`config.mk`:
```
export PLATFORM = ihp-sg13g2
export DESIGN_NAME = modn_updown_counter
export DESIGN_NICKNAME = d
export VERILOG_FILES = /design/src/rtl/modn_updown_counter.sv
export SDC_FILE = /design/constraint.sdc
export NUM_CORES = 1
export LEC_CHECK = 0
export ABC_AREA = 0
export BUFFER_PORTS_ARGS = -buffer_cell sg13g2_buf_2
export CAP_MARGIN = 40
export CORE_AREA = 20 20 83 86
export CTS_CLUSTER_DIAMETER = 60
export DETAILED_ROUTE_END_ITERATION = 10
export DIE_AREA = 0 0 103 106
export PLACE_DENSITY = 0.62
export SLEW_MARGIN = 15
export SYNTH_ARGS = -nofsm -noshare
export SYNTH_HDL_FRONTEND = slang
export SYNTH_SLANG_ARGS = --single-unit
```
`constraint.sdc`:
```
create_clock -name clk -period 1.1 [get_ports clk]
set_input_delay 0 -clock clk [delete_from_list [all_inputs] [get_ports clk]]
set_output_delay 0 -clock clk [all_outputs]
set_load 0.01 [all_outputs]
```
`src/rtl/modn_updown_counter.sv`:
```
// modn_updown_counter: modulo-N up/down counter with load, tc pulse, threshold flag and saturating wrap count.
// Define MODCNT_ONESHOT_EN for one-shot mode (hold at terminal value instead of wrapping).
module modn_updown_counter #(
  parameter int WIDTH = 5,
  parameter int MODULUS = 17,
  parameter int THRESHOLD = 8,
  parameter int WRAP_W = 4
) (
  input  logic              clk,
  input  logic              reset,
  input  logic              en,
  input  logic              up_dn,
  input  logic              load,
  input  logic [WIDTH-1:0]  load_val,
  input  logic              wrap_clr,
  output logic [WIDTH-1:0]  q,
  output logic              tc,
  output logic              flag,
  output logic [WRAP_W-1:0] wraps
);
  localparam logic [WIDTH:0] MAX = (WIDTH+1)'(MODULUS - 1);
  localparam logic [WIDTH:0] THR = (WIDTH+1)'(THRESHOLD);
  localparam logic [WIDTH-1:0] TOP = MAX[WIDTH-1:0];
  localparam logic [WRAP_W-1:0] WSAT = '1;
  if (MODULUS < 2 || MODULUS > 2**WIDTH || THRESHOLD < 0 || THRESHOLD > MODULUS - 1) begin : g_bad
    $error("modn_updown_counter: illegal MODULUS/THRESHOLD");
  end
  logic             wrap;
  logic             tc_n;
  logic [WIDTH-1:0] clamp;
  logic [WIDTH-1:0] step;
  logic [WIDTH-1:0] q_n;
  always_comb begin
    wrap  = en & (up_dn ? ({1'b0, q} == MAX) : (q == '0));
    clamp = ({1'b0, load_val} > MAX) ? TOP : load_val;
    step  = up_dn ? q + 1'b1 : q - 1'b1;
`ifdef MODCNT_ONESHOT_EN
    q_n   = load ? clamp : (en & ~wrap) ? step : q;
    tc_n  = ~load & en & ~wrap & (up_dn ? ({1'b0, step} == MAX) : (step == '0));
`else
    q_n   = load ? clamp : en ? (wrap ? (up_dn ? '0 : TOP) : step) : q;
    tc_n  = ~load & wrap;
`endif
  end
  // flag tracks next-state q so it lines up with q in the same cycle
  always_ff @(posedge clk or posedge reset) begin
    if (reset) begin
      q     <= '0;
      tc    <= 1'b0;
      flag  <= 1'(THRESHOLD == 0);
      wraps <= '0;
    end else begin
      q     <= q_n;
      tc    <= tc_n;
      flag  <= {1'b0, q_n} >= THR;
      wraps <= wrap_clr ? '0 : (tc_n && wraps != WSAT) ? wraps + 1'b1 : wraps;
    end
  end
endmodule

```
Yosys cells after proc, flatten, opt, wreduce, memory -nomap -nowiden
Index checks and enable logic that the tools add are counted.

cells by class
  muxes and demuxes = 9
  reduce and logical (&&, ||, !) cells = 3
  equal/unequal tests = 2
  add/subtract/negate cells = 3
  bitwise operators = 3
  $lt $le $gt $ge = 2

operators by type and width
  operator                                                               count
  5-bit two-way mux                                                      6
  4-bit two-way mux                                                      2
  5-bit by 1-bit adder with 5-bit output, second input constant          1
  5-bit equality test, second input constant                             1
  5-bit by 4-bit >= comparator with 1-bit output, second input constant  1
  5-bit > comparator, second input constant                              1
  5-bit logical NOT                                                      1
  5-bit by 1-bit subtractor with 5-bit output, second input constant     1
  4-bit by 1-bit adder with 4-bit output, second input constant          1
  4-bit inequality test, second input constant                           1
  1-bit AND                                                              2
  2-bit nonzero test                                                     1
  1-bit logical AND                                                      1
  1-bit two-way mux                                                      1
  1-bit NOT                                                              1

word-level totals
  output and inout bits = 11
  register bits after elaboration = 11
  bits of input ports = 11
  logic and storage cells = 26

Depth between registers and ports, before layout
Gate-level depths: netlist of run 1.

  depth in word-level cells = 7
  mapped depth = 6
  mapped depth without buffers = 5

Least setup slack after synthesis of run 1
No wires, ideal clock.

  path type = reg-to-reg
  from = reg q[0]
  to = reg wraps[2]
  buffers on the path = 1
  setup time = 0.119 ns
  required time = 0.981 ns
  cell stages (with the launch flop) = 7
  period minus slack after synthesis = 1.213 ns
  slack = -0.113 ns
  arrival = 1.094 ns
  cells stage by stage = dfrbpq_1 buf_8 or4_1 nor4_2 nand3_1 mux2_1 nor2b_1

on the way
  longest elaborated chain between the ends = 6
  elaborated cells on any way between the ends = 7
  those cells by class = eq/ne (1); mux (1); bitwise (2); reduce/logical (3)

ends and longest elaborated chain
  what                                                             RTL line  text
  start, declared                                                  16        output logic [WIDTH-1:0] q,
  start signal, assigned                                           53        q <= q_n;
  5-bit equality test / 5-bit logical NOT (equally long branches)  34        wrap = en & (up_dn ? ({1'b0, q} == MAX) : (q == '0));
  1-bit two-way mux (*)                                            34
  1-bit AND (*)                                                    34
  1-bit AND (*)                                                    42        tc_n = ~load & wrap;
  named net tc_n                                                   29        logic tc_n;
  1-bit logical AND (*)                                            56        wraps <= wrap_clr ? '0 : (tc_n && wraps != WSAT) ? wraps + 1'b1 : wraps;
  2-bit nonzero test (no source line) (*)                          --
  end signal, assigned                                             56
  end, declared                                                    19        output logic [WRAP_W-1:0] wraps

Mark *: on every way through the listed nets, which the timed path passes. The rest lies on a longest branch.
A chain may end at the register's enable or synchronous reset.

Final worst setup path of run 1
  from = reg q[0]
  to = reg wraps[1]

The elaborated chain is that of the path after synthesis.

==> results of run 1 <==
-- timing repair --
item | in CTS | in global routing
endpoints found under the setup margin | 1 | 8
hold buffers | 1 | 0
endpoints found under the hold margin | 4 | 0
pin swaps | 1 | 8
setup buffers | 0 | 1
gates resized for setup | 2 | 15
cloned | 0 | 0
-- area by class of cell --
class | instances | area [um^2]
fill | 244 | 2190
multi-input combinational | 56 | 604
sequential | 11 | 543
timing repair buffer | 34 | 361
inverter | 8 | 45.4
clock buffer | 3 | 27.2
clock inverter | 1 | 5.44
-- power by group --
part	total, mW	switching, mW	internal [mW]
sequential	0.578	0.0107	0.568
combinational	0.208	0.101	0.108
clock	0.131	0.0734	0.0570
-- logic make-up (layout without fill, tap and decap cells) --
kind of cell	after synthesis	in the layout	synth area share (%)
AO/OA/AOI/OAI	20	20	16.4
flip-flops	11	11	44.7
multiplexers	2	2	3.01
buffers and inverters	11	46	6.93
AND/OR/NAND/NOR	32	32	26.5
XOR/XNOR	2	2	2.41
-- state kept, by name (all words and copies together), names as in the netlist --
signal  cells
flag        1
tc          1
q           5
wraps       4
-- routing by layer --
| metal | share of wire, % | wire, um |
|---|---|---|
| Metal3 | 37 | 950 |
| Metal2 | 61 | 1550 |
| Metal4 | 1.9 | 49 |
| Metal5 | 0 | 0 |
-- through the flow --
stage / util, % / total power [mW] / setup TNS, ns / instance area [um^2] / cells
floorplan: - / 0.697 / -0.106 / 1220 / 78
global placement: 38.1 / 0.753 / -0.0256 / 1440 / 107
detailed placement: 38.1 / 0.752 / -0.0102 / 1440 / 107
CTS: 39.5 / 0.885 / 0 / 1490 / 112
global route: 42.0 / 0.958 / -0.00252 / 1590 / 113
finish: 42.0 / 0.917 / 0 / 1590 / 113
-- critical path, stage by stage, from the launching register on --
cell,delay (ns)
dfrbpq_2,0.20
or4_1,0.22
nor4_2,0.14
buf_2,0.14
a21oi_1,0.08
nor3_1,0.12
-- final timing paths --
path,from,endpoint,slack (ns)
worst min-delay path,load_val[0],q[0],0.03
worst min register to register,wraps[3],wraps[3],0.38
worst max-delay path,q[0],wraps[1],0.06
min in group asynchronous,reset,wraps[2],0.16
worst max register to register,q[0],wraps[1],0.06
max in group asynchronous,reset,q[2],0.72
-- cell usage in the layout, fill, tap and decap left out --
master / Yosys / final
mux2_1: 2 / 2
dfrbpq_1: 11 / 9
nor4_2: 1 / 2
a21o_1: 1 / 1
or4_1: 1 / 1
nand4_1: 2 / 2
inv_2: 0 / 1
nor3_1: 3 / 2
nor3_2: 0 / 1
nand2b_1: 2 / 2
inv_1: 8 / 8
or3_1: 2 / 2
dfrbpq_2: 0 / 2
and2_1: 1 / 1
nor2_2: 0 / 1
xor2_1: 1 / 1
o21ai_1: 6 / 6
xnor2_1: 1 / 1
nor2b_1: 2 / 2
buf_8: 1 / 4
buf_1: 1 / 7
a21oi_1: 8 / 8
and3_1: 1 / 1
or4_2: 1 / 1
nor2_1: 4 / 3
a22oi_1: 4 / 4
dlygate4sd3_1: 0 / 1
nand2_1: 6 / 6
a221oi_1: 1 / 1
and4_1: 1 / 1
buf_2: 1 / 25
nand3_1: 4 / 4
==> impl_metrics.py, run 1 <==
metrics = {
    "outcome": {
        "status": "finished clean",
    },
    "clock_network": {
        "htreeDepth": 1,
        "root_buffer": "buf_2",
        "numCtsBuffers": 3,
        "cts_sinks": 11,
        "insertion_delay_ns": 0.16,
        "tritoncts": "built",
        "clk_path_buf_depth": 2,
        "cts.clk_slew.worst_paths_ns": 0.06,
    },
    "global_routing": {
        "grt_pass1_wl_um": 4150,
        "grt_use_total_pct": 3.43,
        "grt_antenna_before_repair": 0,
        "gr-usage-metal2_pct": 9.89,
        "use_metal3_pct": 4.64,
        "top_usage_layer": "Metal2",
        "metal4_usage_pct": 0,
        "grt_max_degree": 9,
        "overflow": 0,
        "grt_pass1_vias": 655,
    },
    "place": {
        "post-place-ws_ns": -0.0102,
        "port_buffers": 21,
        "dpl.hpwl_um": 2040,
        "gp_congestion": 0.496,
    },
    "finish": {
        "nets": 125,
        "n_antenna_cell": 0,
        "area_growth_syn_to_layout_pct": 31.6,
        "drive_gt1_share_pct": 32.7,
    },
    "route": {
        "vias_per_cell": 5.91,
        "post_drt_wl_per_cell_um": 22.6,
        "final_antenna_net_count": 0,
        "totalWireLength_um": 2550,
        "vias": 668,
        "drt_iter0_markers": 25,
        "drc_errors": 0,
        "first_pass_iters": 4,
    },
    "power": {
        "vdd_drop_max_mv": 3.94,
        "power_density_nw_per_um2": 579,
        "power_leakage_nw": 145,
    },
    "synth": {
        "synth_area_leader_cell": "dfrbpq_1",
        "synth_most_common_cell": "dfrbpq_1",
        "ys_seq_area_share_pct": 44.7,
        "syn_nets": 89,
        "synth.yosys.warnings": 1,
        "ys.flop_type": "dfrbpq_1",
        "synth_top_area_share_pct": 44.7,
        "synthCells": 78,
        "syn-cell-area_um2": 1200,
        "synth_top_cells_by_count": "11 x dfrbpq_1, 8 x a21oi_1, 8 x inv_1",
        "ys_ff_latch": 11,
        "synth_cell_types": 28,
        "syn_area_per_cell_um2": 15.4,
        "ys_top_cells_by_area": "dfrbpq_1 45%, a21oi_1 6.0%, o21ai_1 4.5%",
    },
    "floorplanning": {
        "initial_core_util_pct": 31.9,
        "die_y_um": 106,
        "nWellTaps": 0,
        "coreArea_um2": 3770,
        "dieArea_um2": 10900,
        "die_x_um": 103,
        "rows": 16,
        "pin_count": 22,
    },
    "sta": {
        "rsz0062_at_grt": "yes",
        "period_share_pct": 94.4,
        "slew_headroom_pct": 93.2,
        "tightest_slew_ns": 0.171,
        "slew_viol_final": 0,
        "fin_worst_hold_slack_ns": 0.0264,
        "setup_violations": 0,
        "period_needed_ns": 1.04,
        "drv_fanout": 0,
        "hold_viol_final": 0,
        "fmax_mhz": 963,
        "fin_skew_ns": 0.00526,
        "setup_slack_ns": 0.0616,
    },
    "critical_path": {
        "path_max_fanout": 6,
        "required_ns": 1.12,
        "startpoint_type": "flop",
        "arrival_ns": 1.06,
        "reg2reg_depth": 5,
        "crit_type": "flop to flop",
        "end_kind": "flop",
    },
    "min_path": {
        "whs_path_depth": 2,
        "min_path_type": "input pin to flop",
    },
    "flow_run": {
        "drv_cap": 0,
    },
}
No activity file was read; power rests on OpenSTA's default activity.
==> run 2, diff against run 1 <==
PLACE_DENSITY = unset   (was 0.62)
PLACE_DENSITY_LB_ADDON = 0.08   (was unset)
==> run 2 against run 1 <==
Critical path depth unchanged. Setup slack about the same. Wire length increased by 1.6%. Final cell count increased by 2.7%. Sequential cell count unchanged.
==> impl_metrics.py, run 2 (synthesized netlist as in run 1, its figures left out) <==
metrics = {
    "outcome": {
        "status": "finished clean",
    },
    "global_routing": {
        "grt_antenna_before_repair": 0,
        "overflow": 0,
        "grt_use_total_pct": 3.62,
        "grt_pass1_vias": 728,
        "grt_max_degree": 9,
        "grt_pass1_wl_um": 4310,
    },
    "min_path": {
        "min_to": "q[1]",
        "holdCritStartpoint": "load_val[1]",
        "min_path_type": "input pin to flop",
        "whs_path_depth": 3,
    },
    "finish": {
        "largest_register_ffs": 5,
        "final_cell_mix": "26 x buf_2, 9 x inv_1, 9 x buf_1",
        "final-seq-area_um2": 544,
        "area_growth_syn_to_layout_pct": 31.2,
        "fin_util_pct": 41.9,
        "n_antenna_cell": 0,
        "reg.largest.list": "q (5), wraps (4)",
        "stdcell_count": 116,
        "nets": 128,
        "multiInputGateArea_um2": 591,
        "final_area_um2": 1580,
        "top_register": "q",
        "layout_commonest_cell": "buf_2",
        "nFillCells": 250,
        "drive_gt1_share_pct": 31.0,
    },
    "sta": {
        "hold_viol_final": 0,
        "drv_fanout": 0,
        "period_needed_ns": 1.04,
        "tns_ns": 0,
        "fmax_mhz": 963,
        "tightest_slew_ns": 0.198,
        "setup_slack_ns": 0.0614,
        "slew_headroom_pct": 92.1,
        "slew_viol_final": 0,
        "fin_skew_ns": 0.00400,
        "setup_violations": 0,
        "rsz0062_at_grt": "yes",
        "period_share_pct": 94.4,
    },
    "route": {
        "first_pass_iters": 4,
        "post_drt_wl_per_cell_um": 22.4,
        "drt_iter0_markers": 37,
        "vias": 651,
        "vias_per_cell": 5.61,
        "drc_errors": 0,
        "final_antenna_net_count": 0,
        "totalWireLength_um": 2600,
    },
    "clock_network": {
        "insertion_delay_ns": 0.16,
        "clk_path_buf_depth": 2,
        "cts.clk_slew.worst_paths_ns": 0.07,
        "cts_sinks": 11,
        "htreeDepth": 1,
        "numCtsBuffers": 3,
        "tritoncts": "built",
        "root_buffer": "buf_2",
    },
    "floorplanning": {
        "rows": 16,
        "dieArea_um2": 10900,
        "coreArea_um2": 3770,
        "pin_count": 22,
        "initial_core_util_pct": 31.9,
        "die_y_um": 106,
        "nWellTaps": 0,
        "die_x_um": 103,
    },
    "place": {
        "place_area_um2": 1440,
        "gp_congestion": 0.519,
        "dpl.hpwl_um": 2090,
        "port_buffers": 21,
        "post-place-ws_ns": 0.0248,
        "placed_cells": 107,
    },
    "critical_path": {
        "crit_type": "flop to flop",
        "end_kind": "flop",
        "r2r_slack_ns": 0.06,
        "arrival_ns": 1.08,
        "path_max_fanout": 2,
        "startpoint_type": "flop",
        "reg2reg_to": "wraps[2]",
        "reg2reg_depth": 5,
        "required_ns": 1.15,
        "reg2reg_from": "q[0]",
    },
    "flow_run": {
        "drv_cap": 0,
    },
    "power": {
        "power_density_nw_per_um2": 576,
        "power_leakage_nw": 142,
        "vdd_drop_max_mv": 4.46,
    },
}
-- run 2: metrics by stage --
stage / hold WS [ns] / power [mW]
after CTS: 0.00765 / 0.896
after detailed placement: 0.147 / 0.754
after floorplan: 0.0527 / 0.697
after global placement: 0.145 / 0.756
final: 0.0148 / 0.911
after global routing: 0.000631 / 0.959
-- run 2: layout make-up --
cell class	count	area share, %
timing repair buffer	37	23.3
multi-input combinational	56	37.4
clock inverter	1	0.344
clock buffer	3	1.72
sequential	11	34.4
inverter	8	2.76
-- run 2: per-layer routing --
layer / wire (um) / vias up / GRT usage, %
Metal1: - / 366 / -
Metal2: 1330 / 277 / 8.14
Metal3: 1250 / 8 / 6.55
Metal4: 22 / 0 / 0
Metal5: 0 / - / 0
-- run 2: critical path, cell delays in order, from the launching register on --
cell      delay (ns)
dfrbpq_2        0.20
or4_1           0.21
nor4_2          0.14
nand3_1         0.11
mux2_1          0.15
nor2b_2         0.10
-- run 2: worst max-delay path by stage --
stage	end	depth (start not counted)	startpoint	slack, ns
CTS	flag	6	q[2]	0.01
floorplan	wraps[2]	6	q[1]	-0.11
global placement	q[4]	6	q[2]	0.006
global route	flag	7	q[0]	-0.01
finish	wraps[2]	5	q[0]	0.06
detailed placement	q[4]	6	q[2]	0.02
-- run 2: report_power, final --
part	internal [mW]	switching (mW)
clock network	0.0573	0.0822
registers	0.568	0.0101
logic	0.0970	0.0961
total	0.722	0.189
-- run 2: what timing repair did --
| item | in CTS | in global routing |
|---|---|---|
| resized for setup | 1 | 12 |
| endpoints found under the hold margin | 4 | 1 |
| pin swaps | 1 | 9 |
| hold buffers | 1 | 1 |
| setup endpoints to repair | 1 | 7 |
| setup buffers | 0 | 3 |
==> run 3, diff against run 2 <==
CTS_BUF_LIST = sg13g2_buf_4 sg13g2_buf_8 sg13g2_buf_16   (was unset)
==> run 3 against run 2 <==
Via count decreased by 0.46%. Worst hold slack is essentially flat. Sequential share of layout area grew 0.20 points. Clock skew down 0.0032 ns. Register-to-register slack is essentially flat. First-iteration DRC count decreased by 27%. Sequential cell count did not move. Global-route usage is the same. Count of clock-buffer cells in the layout stayed put. Final cell count down 0.86%. Clock power is 34% higher. Largest cell class unchanged. Highest routed layer unchanged.
==> impl_metrics.py, run 3 (synthesized netlist as in run 1, its figures left out) <==
metrics = {
    "outcome": {
        "status": "finished clean",
    },
    "sta": {
        "hold_viol_final": 0,
        "fin_skew_ns": 0.000776,
        "fmax_mhz": 973,
        "slew_viol_final": 0,
        "slew_headroom_pct": 92.1,
        "setup_violations": 0,
        "tightest_slew_ns": 0.199,
        "period_needed_ns": 1.03,
        "fin_worst_hold_slack_ns": 0.0144,
        "drv_fanout": 0,
        "period_share_pct": 93.4,
    },
    "min_path": {
        "min_path_type": "input pin to flop",
        "min_to": "q[1]",
        "whs_path_depth": 3,
        "holdCritStartpoint": "load_val[1]",
    },
    "floorplanning": {
        "rows": 16,
        "die_x_um": 103,
        "pin_count": 22,
        "die_y_um": 106,
        "initial_core_util_pct": 31.9,
        "coreArea_um2": 3770,
        "dieArea_um2": 10900,
        "nWellTaps": 0,
    },
    "place": {
        "gp_congestion": 0.519,
        "port_buffers": 21,
        "dpl.hpwl_um": 2090,
    },
    "clock_network": {
        "htreeDepth": 1,
        "cts_sinks": 11,
        "cts.clk_slew.worst_paths_ns": 0.04,
        "clk_path_buf_depth": 2,
        "tritoncts": "built",
        "insertion_delay_ns": 0.17,
        "numCtsBuffers": 3,
        "root_buffer": "buf_4",
    },
    "power": {
        "p_comb_share_pct": 19.6,
        "total_power_mw": 0.955,
        "p_switching_mw": 0.190,
        "clkPwrFrac_pct": 19.6,
        "power_leakage_nw": 142,
        "seq_power_share_pct": 60.8,
        "vdd_drop_max_mv": 5.95,
        "swShare_pct": 19.9,
        "p_int_mw": 0.766,
        "power_density_nw_per_um2": 608,
    },
    "finish": {
        "drive_gt1_share_pct": 31.3,
        "largest_register_ffs": 5,
        "top_register": "q",
        "reg.largest.list": "q (5), wraps (4)",
        "layout_commonest_cell": "buf_2",
        "n_antenna_cell": 0,
        "nets": 127,
        "final_cell_mix": "23 x buf_2, 9 x inv_1, 9 x buf_1",
        "area_growth_syn_to_layout_pct": 30.4,
    },
    "critical_path": {
        "r2r_slack_ns": 0.07,
        "end_kind": "flop",
        "reg2reg_depth": 5,
        "arrival_ns": 1.08,
        "reg2reg_to": "wraps[2]",
        "path_max_fanout": 2,
        "crit_type": "flop to flop",
        "reg2reg_from": "q[0]",
        "required_ns": 1.15,
        "cp-startpoint": "q[0]",
        "startpoint_type": "flop",
    },
    "route": {
        "drt_iter0_markers": 27,
        "final_antenna_net_count": 0,
        "post_drt_wl_per_cell_um": 22.7,
        "vias_per_cell": 5.63,
        "first_pass_iters": 4,
        "drc_errors": 0,
        "vias": 648,
        "totalWireLength_um": 2610,
    },
    "global_routing": {
        "grt_use_total_pct": 3.62,
        "grt_pass1_vias": 727,
        "overflow": 0,
        "grt_max_degree": 9,
        "grt_antenna_before_repair": 0,
        "grt_pass1_wl_um": 4310,
    },
    "flow_run": {
        "drv_cap": 0,
    },
}
run 3: cell count changes in the layout (fill, tap and decap cells not counted):
cell	previous run	this run
buf_2	26	23
buf_4	1	5
buf_8	2	1
dlygate4sd3_1	2	1
run 3: metal layers:
metal   up-vias  routed length [um]  global-route usage, %  share of wire [%]
Metal5        -                   0                      0                  0
Metal4        0                  10                      0               0.38
Metal3        2                1260                   6.55                 48
Metal2      280                1340                   8.14                 51
Metal1      366                   -                      -                  -
run 3: repair_timing:
action	4_1_cts	5_1_grt
setup buffers	0	3
resized for setup	1	11
hold buffers	1	0
pin swaps	0	9
endpoints found under the setup margin	1	6
endpoints found under the hold margin	4	0
run 3: power groups by stage:
stage                     Clock (mW)  Combinational, mW  Sequential [mW]
final                          0.187              0.188            0.581
after global routing           0.212              0.212            0.583
after CTS                      0.196              0.175            0.577
after detailed placement           0              0.171            0.583
after global placement             0              0.172            0.584
after floorplan                    0              0.101            0.596
run 3: per-stage QoR:
stage	instances	cell area (um^2)	util, %	setup TNS [ns]	setup slack [ns]
after CTS	112	1510	39.9	0	0.00361
after floorplan	78	1220	-	-0.106	-0.106
after global placement	107	1440	38.1	0	0.00593
after detailed placement	107	1440	38.1	0	0.0248
final	115	1570	41.6	0	0.0722
after global routing	115	1570	41.6	-0.00458	-0.00458
run 3: worst max-delay path by stage:
| stage | to | slack, ns |
|---|---|---|
| after global routing | flag | -0.005 |
| final | wraps[2] | 0.07 |
| after CTS | flag | 0.004 |
| after floorplan | wraps[2] | -0.11 |
| after global placement | q[4] | 0.006 |
| after detailed placement | q[4] | 0.02 |
run 3: critical path, stage by stage (launching register included):
cell,delay (ns)
dfrbpq_2,0.19
or4_1,0.21
nor4_2,0.14
nand3_1,0.11
mux2_1,0.15
nor2b_2,0.10
run 3: final cells by class:
class                   count  area (um^2)
multi-input cells          56          591
inverters                   8         43.5
clock inverters             1         5.44
repair buffers             36          343
flip-flops and latches     11          544
clock buffers               3         43.5
fillers                   252         2200
